--- src/rtl/ahb_crc32_pkg.sv ---
// Shared definitions for the AHB-Lite CRC-32 slave: register offsets, polynomial,
// AHB encodings, FSM state type and a lane-strobe helper.
package ahb_crc32_pkg;

  // Register word index, i.e. HADDR[3:2]
  localparam logic [1:0] RegCtrl   = 2'd0;  // 0x0
  localparam logic [1:0] RegData   = 2'd1;  // 0x4
  localparam logic [1:0] RegResult = 2'd2;  // 0x8
  localparam logic [1:0] RegSeed   = 2'd3;  // 0xC

  // IEEE 802.3 polynomial, bit-reflected
  localparam logic [31:0] CrcPoly = 32'hEDB8_8320;

  localparam logic [1:0] HtransIdle   = 2'b00;
  localparam logic [1:0] HtransBusy   = 2'b01;
  localparam logic [1:0] HtransNonseq = 2'b10;
  localparam logic [1:0] HtransSeq    = 2'b11;

  localparam logic [2:0] HsizeByte = 3'd0;
  localparam logic [2:0] HsizeHalf = 3'd1;
  localparam logic [2:0] HsizeWord = 3'd2;

  typedef enum logic [1:0] {
    StIdle,
    StProc,
    StErr1,
    StErr2
  } state_e;

  // Little-endian byte lanes touched by an aligned access
  function automatic logic [3:0] byte_strb(input logic [2:0] size, input logic [1:0] lo);
    logic [3:0] strb;
    case (size)
      HsizeByte: strb = 4'b0001 << lo;
      HsizeHalf: strb = lo[1] ? 4'b1100 : 4'b0011;
      default:   strb = 4'b1111;
    endcase
    return strb;
  endfunction

endpackage

--- src/rtl/ahb_crc32_slave_step.sv ---
// Combinational reflected CRC-32 update over one byte, unrolled over its 8 bits.
module crc32_byte_step
  import ahb_crc32_pkg::*;
(
  input  logic [31:0] crc_in,
  input  logic [7:0]  data_byte,
  output logic [31:0] crc_out
);

  // Bit-serial LFSR unrolled eight times, LSB first
  always_comb begin
    crc_out = crc_in ^ {24'h0, data_byte};
    for (int i = 0; i < 8; i++) begin
      crc_out = crc_out[0] ? ((crc_out >> 1) ^ CrcPoly) : (crc_out >> 1);
    end
  end

endmodule

--- src/rtl/ahb_crc32_slave.sv ---
// AHB-Lite slave folding DATA writes into a running CRC-32 at one byte per cycle.
// Optional done interrupt enabled by defining AHB_CRC32_IRQ_EN.
module ahb_crc32_slave
  import ahb_crc32_pkg::*;
#(
  parameter int unsigned ADDR_W   = 4,
  parameter logic [31:0] SEED_RST = 32'hFFFF_FFFF
) (
  input  logic        HCLK,
  input  logic        HRESET,
  input  logic        HSEL,
  input  logic        HREADY,
  input  logic [1:0]  HTRANS,
  input  logic [2:0]  HSIZE,
  input  logic        HWRITE,
  input  logic [31:0] HADDR,
  input  logic [31:0] HWDATA,
  output logic        HREADYOUT,
  output logic        HRESP,
  output logic [31:0] HRDATA
`ifdef AHB_CRC32_IRQ_EN
  ,
  output logic        crc_irq
`endif
);

  state_e      state_q, state_d;
  logic        dp_valid_q, dp_write_q, dp_err_q;
  logic [1:0]  dp_reg_q, dp_lo_q;
  logic [2:0]  dp_size_q;
  logic [31:0] crc_q, seed_q, seed_d, stage_q, crc_next;
  logic [2:0]  cnt_q;

  logic [ADDR_W-1:0] addr;
  logic accept, addr_err, busy, last, stall_type;
  logic dp_done, wr_en, data_wr, init_wr, seed_wr, irq_clr;

  assign addr   = HADDR[ADDR_W-1:0];
  assign accept = HSEL & HREADY & HTRANS[1];
  assign busy   = (state_q == StProc);
  assign last   = busy & (cnt_q == 3'd1);

  logic unused_bits;
  assign unused_bits = ^{HADDR[31:ADDR_W], HTRANS[0]};

  // Address-phase error classification
  always_comb begin
    addr_err = 1'b0;
    if (HSIZE > HsizeWord) addr_err = 1'b1;
    if (HSIZE == HsizeHalf && addr[0]) addr_err = 1'b1;
    if (HSIZE == HsizeWord && addr[1:0] != 2'b00) addr_err = 1'b1;
    if (HWRITE && addr[3:2] == RegResult) addr_err = 1'b1;
  end

  // Data-phase accesses that must see the finished CRC wait out PROC
  assign stall_type = (dp_reg_q == RegData) | (dp_reg_q == RegResult) |
                      ((dp_reg_q == RegCtrl) & dp_write_q & HWDATA[0]);

  // Address-phase capture for the following data phase
  always_ff @(posedge HCLK or posedge HRESET) begin
    if (HRESET) begin
      dp_valid_q <= 1'b0;
      dp_write_q <= 1'b0;
      dp_err_q   <= 1'b0;
      dp_reg_q   <= 2'd0;
      dp_lo_q    <= 2'd0;
      dp_size_q  <= 3'd0;
    end else if (HREADY) begin
      dp_valid_q <= accept;
      if (accept) begin
        dp_write_q <= HWRITE;
        dp_err_q   <= addr_err;
        dp_reg_q   <= addr[3:2];
        dp_lo_q    <= addr[1:0];
        dp_size_q  <= HSIZE;
      end
    end
  end

  // Bus response outputs
  always_comb begin
    HREADYOUT = 1'b1;
    HRESP     = 1'b0;
    unique case (state_q)
      StErr1: begin
        HREADYOUT = 1'b0;
        HRESP     = 1'b1;
      end
      StErr2:  HRESP = 1'b1;
      default: if (dp_valid_q && (dp_err_q || (busy && stall_type))) HREADYOUT = 1'b0;
    endcase
  end

  assign dp_done = dp_valid_q & ~dp_err_q & HREADYOUT & ~HRESP;
  assign wr_en   = dp_done & dp_write_q;
  assign data_wr = wr_en & (dp_reg_q == RegData);
  assign init_wr = wr_en & (dp_reg_q == RegCtrl) & HWDATA[0];
  assign irq_clr = wr_en & (dp_reg_q == RegCtrl) & HWDATA[2];
  assign seed_wr = wr_en & (dp_reg_q == RegSeed);

  // Read data mux, only meaningful when HREADYOUT is high
  always_comb begin
    HRDATA = 32'h0;
    if (dp_valid_q && !dp_write_q && !dp_err_q) begin
      case (dp_reg_q)
        RegCtrl:   HRDATA = {30'h0, busy, 1'b0};
        RegResult: HRDATA = ~crc_q;
        RegSeed:   HRDATA = seed_q;
        default:   HRDATA = 32'h0;
      endcase
    end
  end

  // FSM state register
  always_ff @(posedge HCLK or posedge HRESET) begin
    if (HRESET) state_q <= StIdle;
    else        state_q <= state_d;
  end

  // FSM next state; an error arriving while PROC runs is held until IDLE
  always_comb begin
    state_d = state_q;
    unique case (state_q)
      StIdle: begin
        if (data_wr)                     state_d = StProc;
        else if (accept && addr_err)     state_d = StErr1;
        else if (dp_valid_q && dp_err_q) state_d = StErr1;
      end
      StProc:  if (last) state_d = StIdle;
      StErr1:  state_d = StErr2;
      StErr2:  state_d = (accept && addr_err) ? StErr1 : StIdle;
      default: state_d = StIdle;
    endcase
  end

  crc32_byte_step u_step (
    .crc_in   (crc_q),
    .data_byte(stage_q[7:0]),
    .crc_out  (crc_next)
  );

  // SEED byte-lane merge
  always_comb begin
    logic [3:0] strb;
    strb   = byte_strb(dp_size_q, dp_lo_q);
    seed_d = seed_q;
    for (int i = 0; i < 4; i++) begin
      if (strb[i]) seed_d[8*i +: 8] = HWDATA[8*i +: 8];
    end
  end

  // CRC, seed and byte staging; INIT never coincides with PROC since it stalls
  always_ff @(posedge HCLK or posedge HRESET) begin
    if (HRESET) begin
      crc_q   <= SEED_RST;
      seed_q  <= SEED_RST;
      stage_q <= 32'h0;
      cnt_q   <= 3'd0;
    end else begin
      if (init_wr)   crc_q <= seed_q;
      else if (busy) crc_q <= crc_next;
      if (seed_wr) seed_q <= seed_d;
      if (data_wr) begin
        stage_q <= HWDATA >> {dp_lo_q, 3'b000};
        case (dp_size_q)
          HsizeByte: cnt_q <= 3'd1;
          HsizeHalf: cnt_q <= 3'd2;
          default:   cnt_q <= 3'd4;
        endcase
      end else if (busy) begin
        stage_q <= stage_q >> 8;
        cnt_q   <= cnt_q - 3'd1;
      end
    end
  end

`ifdef AHB_CRC32_IRQ_EN
  logic irq_q;
  // Done interrupt: set on PROC completion, set beats a simultaneous clear
  always_ff @(posedge HCLK or posedge HRESET) begin
    if (HRESET)       irq_q <= 1'b0;
    else if (last)    irq_q <= 1'b1;
    else if (irq_clr) irq_q <= 1'b0;
  end
  assign crc_irq = irq_q;
`else
  logic unused_irq_clr;
  assign unused_irq_clr = irq_clr;
`endif

endmodule

--- config.mk ---
export PLATFORM = asap7
export DESIGN_NAME = ahb_crc32_slave
export DESIGN_NICKNAME = d
export VERILOG_FILES = /design/src/rtl/ahb_crc32_pkg.sv /design/src/rtl/ahb_crc32_slave_step.sv /design/src/rtl/ahb_crc32_slave.sv
export SDC_FILE = /design/constraint.sdc
export NUM_CORES = 1
export LEC_CHECK = 0
export ABC_AREA = 1
export BUFFER_PORTS_ARGS = -buffer_cell BUFx3_ASAP7_75t_R
export CORE_MARGIN = 3
export CORE_UTILIZATION = 60
export CORNER = WC
export CTS_BUF_LIST = BUFx8_ASAP7_75t_R
export DETAILED_ROUTE_END_ITERATION = 7
export PLACE_DENSITY_LB_ADDON = 0.1
export SLEW_MARGIN = 40
export SYNTH_ARGS = -nofsm -noshare
export SYNTH_HDL_FRONTEND = slang
export SYNTH_SLANG_ARGS = --single-unit
--- constraint.sdc ---
# times in ps, capacitances in fF
create_clock -name HCLK -period 1380 [get_ports HCLK]
set_clock_uncertainty 10 [all_clocks]
set_input_delay 138 -clock HCLK [delete_from_list [all_inputs] [get_ports HCLK]]
set_output_delay 138 -clock HCLK [all_outputs]
set_load 0.5 [all_outputs]
Word-level counts from Yosys, hierarchy flattened
Cells that the tools add are included.
- add/sub/neg operators: 1
- $mul: 0
- div/mod/pow operators: 0
- $lt $le $gt $ge: 1
- eq/ne operators: 13
- shifts and indexed selects: 2
- mux-type cells: 32
- bitwise logic cells: 27
- reductions and logical operators: 25
- operators with widths (cell ; count):
    two-way mux 32 bit ; 13
    inverter 13 -> 14 bit ; 8
    case mux 32 bit (3 select lines) ; 1
    inverter 32 bit ; 1
    >> shifter 32 x 5 -> 32 bit ; 1
    bitwise XOR 32 x 8 -> 32 bit ; 1
    bitwise AND 1 bit ; 13
    AND reduction 2 bit ; 6
    == test 2 bit, second input constant ; 5
    two-way mux 2 bit ; 5
    == test 3 x 1 -> 1 bit, second input constant ; 3
    logical AND 1 bit ; 9
    case mux 2 bit (4 select lines) ; 1
    case mux 4 bit (2 select lines) ; 1
    two-way mux 1 bit ; 6
    two-way mux 3 bit ; 2
    case mux 3 bit (2 select lines) ; 1
    nonzero test 2 bit ; 3
    == test 2 x 1 -> 1 bit, second input constant ; 2
    zero test 2 bit ; 2
    two-way mux 4 bit ; 1
    inequality test 4 bit, second input constant ; 1
    left shift 1 x 2 -> 4 bit, first input constant ; 1
    == test 3 x 2 -> 1 bit, second input constant ; 1
    other kinds (10) ; 13
- flip-flop bits (word level): 111
- latch bits: 0
- bits in writable memories: 0
- ROM bits: 0
- word-level logic and storage cells: 115
- memories: 0

Depth between registers and ports, before layout
Gate-level depths: netlist (run 1).
- depth in word-level cells: 19
- mapped depth: 11

Cells and area by module
A second synthesis (run 1) with hierarchy kept.
- cells, all modules: 932
- area, all modules: 121.364 um^2
- by module, submodules not included (module ; instances ; cells an instance ; area an instance (um^2) ; sequential area each (um^2)):
    ahb_crc32_slave ; 1 ; 812 ; 105.180 ; 42.078
    crc32_byte_step ; 1 ; 120 ; 16.184 ; 0.000

Worst setup path before layout (run 1)
No wires, ideal clock.
- path kind: register to register
- start: register state_q[0]
- end: register seed_q[15]
- data arrival time: 505.5 ps
- required time: 1330.6 ps
- slack: 825.0 ps
- stages on the path, launching flop included: 12
- path buffers: 1
- cell sequence: DFFASRHQNx1 INVx1 NAND2x1 NOR2x1 AOI21x1 OAI21x1 NOR2x1 NAND2x1 NOR2x1 BUFx2 NAND2x1 OAI21x1
- cells in the longest elaborated chain, start to end: 11
- elaborated cells between the ends (all ways): 16
- ends and longest elaborated chain (item ; line ; RTL):
    start, declared ; ahb_crc32_slave.sv:27 ; state_e state_q, state_d;
    start signal, assigned ; ahb_crc32_slave.sv:116 ; if (HRESET) state_q <= StIdle;
    start signal, assigned ; ahb_crc32_slave.sv:117 ; else state_q <= state_d;
    == test 2 x 1 -> 1 bit ; ahb_crc32_slave.sv:40 ; assign busy = (state_q == StProc);
    logical AND 1 bit ; ahb_crc32_slave.sv:90 ; default: if (dp_valid_q && (dp_err_q || (busy && stall_type))) HREADYOUT = 1'b0;
    logical OR 1 bit ; ahb_crc32_slave.sv:90 ;
    logical AND 1 bit ; ahb_crc32_slave.sv:90 ;
    two-way mux 1 bit ; ahb_crc32_slave.sv:90 ;
    case mux 1 bit (2 select lines) ; ahb_crc32_slave.sv:84 ; unique case (state_q)
    bitwise AND 1 bit ; ahb_crc32_slave.sv:94 ; assign dp_done = dp_valid_q & ~dp_err_q & HREADYOUT & ~HRESP;
    bitwise AND 1 bit * ; ahb_crc32_slave.sv:94 ;
    bitwise AND 1 bit * ; ahb_crc32_slave.sv:95 ; assign wr_en = dp_done & dp_write_q;
    bitwise AND 1 bit * ; ahb_crc32_slave.sv:99 ; assign seed_wr = wr_en & (dp_reg_q == RegSeed);
    AND reduction 2 bit (no line) * ; - ;
    end signal, assigned ; ahb_crc32_slave.sv:156 ; seed_q <= SEED_RST;
    end signal, assigned ; ahb_crc32_slave.sv:162 ; if (seed_wr) seed_q <= seed_d;
    end, declared ; ahb_crc32_slave.sv:31 ; logic [31:0] crc_q, seed_q, seed_d, stage_q, crc_next;
Mark *: on every way between the ends. The rest lies on a longest branch, timed or not.
A chain may end at the register's enable or synchronous reset.

Final worst setup path (run 1)
- start: register dp_reg_q[1]
- end: register stage_q[31]
- cells in the longest elaborated chain, start to end: 14
- elaborated cells between the ends (all ways): 18
- ends and longest elaborated chain (item ; line ; RTL):
    start, declared ; ahb_crc32_slave.sv:29 ; logic [1:0] dp_reg_q, dp_lo_q;
    start signal, assigned ; ahb_crc32_slave.sv:73 ; dp_reg_q <= addr[3:2];
    zero test 2 bit ; ahb_crc32_slave.sv:57 ; ((dp_reg_q == RegCtrl) & dp_write_q & HWDATA[0]);
    bitwise AND 1 bit (2 in a row) ; ahb_crc32_slave.sv:57 ;
    OR 1 bit ; ahb_crc32_slave.sv:56 ; assign stall_type = (dp_reg_q == RegData) | (dp_reg_q == RegResult) |
    logical AND 1 bit ; ahb_crc32_slave.sv:90 ;
    logical OR 1 bit ; ahb_crc32_slave.sv:90 ;
    logical AND 1 bit ; ahb_crc32_slave.sv:90 ;
    two-way mux 1 bit ; ahb_crc32_slave.sv:90 ;
    case mux 1 bit (2 select lines) ; ahb_crc32_slave.sv:84 ;
    bitwise AND 1 bit (2 in a row) ; ahb_crc32_slave.sv:94 ;
    bitwise AND 1 bit ; ahb_crc32_slave.sv:95 ;
    bitwise AND 1 bit * ; ahb_crc32_slave.sv:96 ; assign data_wr = wr_en & (dp_reg_q == RegData);
    two-way mux 32 bit / nonzero test 2 bit (equally long branches) ; - ;
    end signal, assigned ; ahb_crc32_slave.sv:164 ; stage_q <= HWDATA >> {dp_lo_q, 3'b000};
    end signal, assigned ; ahb_crc32_slave.sv:171 ; stage_q <= stage_q >> 8;
    end, declared ; ahb_crc32_slave.sv:31 ;
Marked as above.

==> summary.md, run 1 <==
| Metric | Value |
|---|---|
| Total M4 wirelength after detailed routing | `267 um` |
| Clock Tree Buf Depth | `2` |
| Buffers plus inverters on the worst setup path | `3` |
| Post-route minimum period | `817 ps` |
| Critical path cell sequence | `NOR2x2 > INVx1 > BUFx2 > NAND2x1 > OAI21x1 > AOI21x1 > NAND2x2 > NOR2x1 > BUFx2 > NAND2x1 > OAI22x1` |
| Longest individual stage delay on the worst path | `142 ps` |
| Initial cell density of the core | `61.7%` |
| Class of the tightest hold or removal check | `in2reg` |
| Hold Fails Final Rpt | `0` |
| Quantity of hold-fixing buffers added after cts | `0` |
| Comb pwr share | `69.5%` |
| Pin count of the biggest net entering global routing | `65` |
| Y dimension of the die | `19.8 um` |
| Cell area after synthesis | `115 um^2` |
| Synthesized netlist cell count | `824` |
| Sequential share of power | `23.0%` |
| Startpoint class of the critical path | `flip-flop` |
| Fmax | `1220 MHz` |
| Routability cong. | `0.583` |
| Crit path to | `stage_q[31]` |
| DRC violation count after routing | `0` |
| Share of final-layout standard cells stronger than drive strength 1 | `25.9%` |
| Clk slew on worst S/H paths | `35 ps` |
| Clock buffer count from CTS | `9` |
| Violation count after the first detailed-route iteration | `167` |
| Share of total power in the clock network | `7.5%` |
| First-pass GRT wire length | `3.94 mm` |
| Inserted Diodes | `0` |
| Via count of the routed design | `7935` |
| H-tree level count | `3` |
| Final setup fails | `0` |
| Total of cells resized after clock tree synthesis | `0` |
| Maxcap violations | `0` |
| Final clock period utilization by the worst path | `59.2%` |
| PD cells | `5070 mW/mm^2` |
| Status | `completed` |
| Total Die Area | `393 um^2` |
| Final layout net count | `1085` |
| Fraction of synthesized cell area taken by the top area cell type | `36.7%` |
| Count of warnings emitted by yosys | `1` |
| M3 routed WL | `1.30 mm` |
| Fraction of the yosys area taken by sequential cells | `36.7%` |
| Via count of the first global-routing pass | `7145` |
| Synth cell types | `30` |
| Highest metal layer with signal wires | `M5` |
| DP Wirelength | `2.00 mm` |
| Highest net fanout along the worst path | `26` |
| Top cell type by total area after synthesis | `DFFASRHQNx1` |
| Int Pwr | `0.380 mW` |
| Seq. cell area | `42.1 um^2` |
| CTS tree | `done` |
| Overall fraction of global-route tracks in use | `7.88%` |
| Sinks on the clock net | `111` |
| Average footprint of a synthesized cell | `0.139 um^2` |
| Drt wl/cell | `2.30 um` |
| PortBufs | `78` |
| Number of primary I/O pins | `108` |
| Switching Fraction | `43.4%` |
| Leak pwr | `1300 nW` |
| Number of setup buffers added after CTS | `0` |
| GR Overflow Total | `0` |
| Synth-to-Final Area Change | `15.9%` |
| Area used by multi-input combinational logic | `64.9 um^2` |
| WL M2 | `906 um` |
| Die width | `19.8 um` |
| Type of element capturing the critical path | `flip-flop` |
| Row count | `50` |
| Length in cells of the worst reg-to-reg path | `11` |
| Number of search-and-repair iterations in the first detailed-routing pass | `4` |
| Largest cells by area after synthesis | `DFFASRHQNx1 (37%), NAND2x1 (9.2%), XOR2x2 (9.2%)` |
| Aggregate negative setup slack | `0 ps` |
| Routed via count divided by cell count | `7.11` |
| Number of antenna-violating nets in the routed design | `0` |
| Area inside the core boundary | `186 um^2` |
| Worst Path Required | `1417 ps` |
| Critical path type | `reg2reg` |
| Worst-Skew Late Latency | `85 ps` |
| Synth Register Bits | `111` |
| Overall routed net length | `2.57 mm` |
| Peak supply drop | `2.26 mV` |
| Async S/R FF share, synth | `100%` |
| Normalized max-slew margin | `44.1%` |
| Post-layout util | `71.5%` |
| Root buf cell | `BUFx8` |
| Reg-to-Reg End | `stage_q[31]` |
| Critical Path Stages | `11` |
| Layout filler cell count | `1035` |
| Switch Pwr | `0.293 mW` |
| Start of the worst register-to-register path | `dp_reg_q[1]` |
| CP Launch Point | `dp_reg_q[1]` |
| Register-to-register setup slack | `563 ps` |
| Most used flip-flop cell after synthesis | `DFFASRHQNx1` |
| Worst-margin pin slew | `179 ps` |
| Slowest cell on crit path | `DFFASRHQNx1` |
| Slew Limit Fails | `0` |
| Largest delay contributor family on the critical path | `simple AND/OR/NAND/NOR gates` |
| Arrival time worst endpoint | `853 ps` |
| RSZ-0062 raised after global routing | `no` |
==> cell usage after synthesis (all sizes together) (5+ instances only) <==
library cell,n
AND2,49
AND3,5
AO21,31
AO22,22
AO221,7
AOI21,31
AOI22,33
BUF,42
DFFASRHQN,111
INV,100
NAND2,122
NAND3,21
NOR2,57
OA21,5
OAI21,74
OAI22,19
OR3,11
XNOR2,8
XOR2,66
==> metal layers <==
| layer | GRT usage [%] | vias up |
|---|---|---|
| M7 | 0 | - |
| M6 | 0 | 0 |
| M5 | 2.31 | 0 |
| M4 | 2.45 | 66 |
| M3 | 16.1 | 512 |
| M2 | 17.3 | 4404 |
| M1 | - | 2953 |
==> cells in the final DEF, fill, tap and decap left out, types with 3 or more instances in the layout <==
cell type and n:
BUFx8 9, AND2x2 49, INVx1 97, NOR2x1 55, BUFx6f 5, BUFx3 92, AO21x1 31, XNOR2x2 8
NAND2x1 121, OAI22x1 19, OAI21x1 74, AO22x1 22, OA21x2 5, OR3x1 11, AOI21x1 31, AND3x1 5
AO221x1 7, NAND3x1 21, XOR2x2 66, BUFx2 7, OR2x2 3, DFFASRHQNx1 111, AOI22x1 33, BUFx16f 4
TIEHIx1 111
==> kinds of logic after synthesis <==
family	after synthesis	synth area share, %
AOI/OAI and AO/OA	226	24.0
and+or+nand+nor	270	22.2
buffers and inverters	142	6.73
DFF	111	36.7
other	1	0.0381
xor gates and xnor gates	74	10.3
==> per-stage QoR <==
step           total power, mW  hold slack, ps  cells  setup WS [ps]  cell area (um^2)
3_3_place_gp             0.612            72.0   1082            595               127
4_1_cts                  0.668            48.9   1110            584               131
2_1_floorplan            0.569            69.3    934            382               120
3_5_place_dp             0.617            72.8   1094            589               128
5_1_grt                  0.697            46.5   1116            543               133
6_report                 0.674            49.7   1116            563               133
==> flip-flops by register name (all words and copies together), names as in the netlist <==
register / flops
seed_q: 32
dp_size_q: 3
crc_q: 32
stage_q: 32
dp_valid_q: 1
dp_reg_q: 2
dp_lo_q: 2
dp_err_q: 1
dp_write_q: 1
state_q: 2
cnt_q: 3
==> layout make-up <==
class                           count  share of cell area, %
Timing Repair Buffer              108                   7.95
Clock inverter                      7                   1.20
Clock buffer                        9                   1.18
Sequential cell                   111                   31.6
Multi-Input combinational cell    570                   48.8
Tie cell                          111                   3.65
Inverter                          100                   3.37
Tap cell                          100                   2.19
==> power groups by stage <==
stage                     combinational (mW)  clock [mW]  sequential, mW
after global routing                   0.487      0.0529           0.157
final                                  0.469      0.0505           0.155
after global placement                 0.457           0           0.156
after floorplan                        0.420           0           0.149
after CTS                              0.463      0.0508           0.154
after detailed placement               0.461           0           0.156
==> how the worst min path moves through the flow <==
| stage | from | endpoint | slack (ps) | cells past startpoint |
|---|---|---|---|---|
| floorplan | stage_q[10] | stage_q[10] | 69 | 1 |
| global placement | stage_q[31] | stage_q[31] | 72 | 1 |
| detailed placement | stage_q[9] | stage_q[9] | 73 | 1 |
| CTS | HREADY | dp_valid_q | 49 | 2 |
| global route | HREADY | dp_valid_q | 46 | 2 |
| finish | HREADY | dp_valid_q | 50 | 2 |
Power figures use the tool's default switching activity.
==> run 2, diff against run 1 <==
--- a/config.mk
+++ b/config.mk
@@ -8,7 +8,7 @@
 export ABC_AREA = 1
 export BUFFER_PORTS_ARGS = -buffer_cell BUFx3_ASAP7_75t_R
 export CORE_MARGIN = 3
-export CORE_UTILIZATION = 60
+export CORE_UTILIZATION = 55
 export CORNER = WC
 export CTS_BUF_LIST = BUFx8_ASAP7_75t_R
 export DETAILED_ROUTE_END_ITERATION = 7
==> constraint.sdc (replaced) <==
# times in ps, capacitances in fF
create_clock -name HCLK -period 730 [get_ports HCLK]
set_clock_uncertainty 10 [all_clocks]
set_input_delay 73 -clock HCLK [delete_from_list [all_inputs] [get_ports HCLK]]
set_output_delay 73 -clock HCLK [all_outputs]
set_load 0.5 [all_outputs]
==> run 2 against run 1 <==
Compared with the run above:
- register-to-register slack lost 460 ps
- combinational power grew 88%
- setup slack lost 460 ps
- clock power grew 72%
- global-route usage shrank 0.37 points
- first-iteration DRC count grew 6.0%
- sequential power grew 89%
- clock-buffer cell count is the same
- sequential cell count is the same
- wire length grew 1.4%
- die area grew 6.3%
- critical endpoint is now seed_q[4]
- largest cell class unchanged
- largest power group unchanged
==> summary.md, run 2 (same netlist as run 1, synthesis figures left out) <==
| Metric | Value |
|---|---|
| Clock buffer count from CTS | `9 (unchanged)` |
| Overall fraction of global-route tracks in use | `7.50% (-0.37 points)` |
| Final setup fails | `0 (unchanged)` |
| Total Die Area | `418 um^2 (+6.3%)` |
| Post-layout util | `65.3% (-6.2 points)` |
| PD cells | `9560 mW/mm^2 (+89%)` |
| Number of setup buffers added after CTS | `0 (unchanged)` |
| Total power of the final layout | `1.26 mW (+87%)` |
| Total of cells resized after clock tree synthesis | `0 (unchanged)` |
| PortBufs | `78 (unchanged)` |
| Violation count after the first detailed-route iteration | `177 (+6.0%)` |
| Class of the tightest hold or removal check | `in2async` |
| Fmax | `1590 MHz (+30%)` |
| Worst Path Required | `770 ps (-647 ps)` |
| Via count of the first global-routing pass | `7089 (-0.78%)` |
| Register-to-register setup slack | `100 ps (-464 ps)` |
| Normalized max-slew margin | `43.0% (-1.1 points)` |
| Arrival time worst endpoint | `670 ps (-183 ps)` |
| Y dimension of the die | `20.4 um (+3.1%)` |
| Synth-to-Final Area Change | `15.2%` |
| Most frequent cells in the layout | `NAND2x1 (121), DFFASRHQNx1 (111), TIEHIx1 (111), INVx1 (97), BUFx3 (91)` |
| First-pass GRT wire length | `3.98 mm (+0.79%)` |
| Largest delay contributor family on the critical path | `simple AND/OR/NAND/NOR gates` |
| Routed via count divided by cell count | `7.02 (-1.3%)` |
| Longest individual stage delay on the worst path | `107 ps (-35 ps)` |
| Die width | `20.4 um (+3.1%)` |
| Peak supply drop | `4.02 mV (+78%)` |
| Aggregate negative setup slack | `0 ps (unchanged)` |
| Routability cong. | `0.598 (+2.6%)` |
| Slowest cell on crit path | `DFFASRHQNx1` |
| Final layout net count | `1089 (+0.37%)` |
| Share of final-layout standard cells stronger than drive strength 1 | `26.2% (+0.29 points)` |
| CTS tree | `done` |
| RSZ-0062 raised after global routing | `no` |
| Start of the worst register-to-register path | `state_q[0]` |
| Clock Tree Buf Depth | `2 (unchanged)` |
| Number of antenna-violating nets in the routed design | `0 (unchanged)` |
| Via count of the routed design | `7885 (-0.63%)` |
| Area inside the core boundary | `202 um^2 (+8.9%)` |
| Drt wl/cell | `2.32 um (+0.64%)` |
| Type of element capturing the critical path | `flip-flop` |
| Leading cell type in the layout, fill and taps excluded | `NAND2x1` |
| Post-route minimum period | `630 ps (-186 ps)` |
| Worst-Skew Late Latency | `82 ps (-3 ps)` |
| Number of primary I/O pins | `108 (unchanged)` |
| Sinks on the clock net | `111 (unchanged)` |
| GR Overflow Total | `0 (unchanged)` |
| Slew Limit Fails | `0 (unchanged)` |
| Maxcap violations | `0 (unchanged)` |
| Startpoint class of the critical path | `flip-flop` |
| Critical path type | `reg2reg` |
| Initial cell density of the core | `56.7% (-5.0 points)` |
| H-tree level count | `3 (unchanged)` |
| Leak pwr | `1290 nW (-0.29%)` |
| Number of search-and-repair iterations in the first detailed-routing pass | `4 (unchanged)` |
| Highest net fanout along the worst path | `9 (-65%)` |
| Hold Fails Final Rpt | `0 (unchanged)` |
| CP Launch Point | `state_q[0]` |
| DRC violation count after routing | `0 (unchanged)` |
| Quantity of hold-fixing buffers added after cts | `1 (+1)` |
| Inserted Diodes | `0 (unchanged)` |
| Clk slew on worst S/H paths | `31 ps (-4 ps)` |
| Status | `completed` |
| Pin count of the biggest net entering global routing | `63 (-3.1%)` |
| Worst-margin pin slew | `182 ps (+3.46 ps)` |
| DP Wirelength | `2.05 mm (+2.7%)` |
| Root buf cell | `BUFx8` |
| Largest registers | `crc_q: 32 flops, seed_q: 32 flops, stage_q: 32 flops` |
| Final clock period utilization by the worst path | `86.4% (+27 points)` |
| Row count | `52 (+4.0%)` |
| Overall routed net length | `2.61 mm (+1.4%)` |
| Critical path cell sequence | `INVx1 > NAND2x1 > NOR2x1 > AOI21x1 > OAI21x1 > NOR2x1 > NAND2x1 > NOR2x1 > BUFx3 > BUFx6f > BUFx3 > NAND2x1 > OAI21x1` |
| Buffers plus inverters on the worst setup path | `4 (+1)` |
-- run 2: cell count changes in the layout (fill, tap and decap cells not counted), sizes merged --
cell,previous run,this run
INV,103,107
CKINVDC,4,0
BUF,117,121
-- run 2: final timing paths --
kind	to	depth (start not counted)
worst max-delay path	seed_q[4]	13
worst min-delay path	crc_q[14]	3
worst max register to register	seed_q[4]	13
worst min register to register	stage_q[15]	1
max in group asynchronous	seed_q[6]	5
min in group HCLK	dp_lo_q[1]	2
-- run 2: metrics by stage --
stage                     worst slack [ps]  hold WS (ps)  area, um^2  instances
final                                 99.6          5.22         132       1124
after global routing                  74.6          1.74         132       1124
after CTS                              106          5.59         131       1119
after detailed placement               110          72.8         129       1102
after global placement                 119          71.6         128       1092
after floorplan                        175          55.0         120        934
-- run 2: cell type report --
class / count / area [um^2]
Multi-Input combinational cell: 570 / 64.9
Fill cell: 1175 / 70.2
Timing Repair Buffer: 112 / 10.7
Sequential cell: 111 / 42.1
Tie cell: 111 / 4.86
Clock inverter: 7 / 0.583
Tap cell: 104 / 3.03
Inverter: 100 / 4.48
Clock buffer: 9 / 1.57
-- run 2: tightest hold or removal path, delay by kind of cell --
family / cells / cell delay [ps]
buffers and inverters: 3 / 68
-- run 2: per-layer routing --
metal | vias to the layer above | track usage [%] | share of wire [%] | routed length, um
M1 | 2961 | - | - | -
M2 | 4408 | 16.3 | 35 | 912
M3 | 452 | 15.3 | 50 | 1310
M4 | 64 | 2.20 | 10 | 261
M5 | 0 | 2.59 | 4.8 | 125
M6 | 0 | 0 | 0 | 0
M7 | - | 0 | 0 | 0
-- run 2: power breakdown --
group | switching (mW) | internal (mW)
Combinational | 0.437 | 0.447
Clock | 0.0501 | 0.0366
Sequential | 0.0603 | 0.232
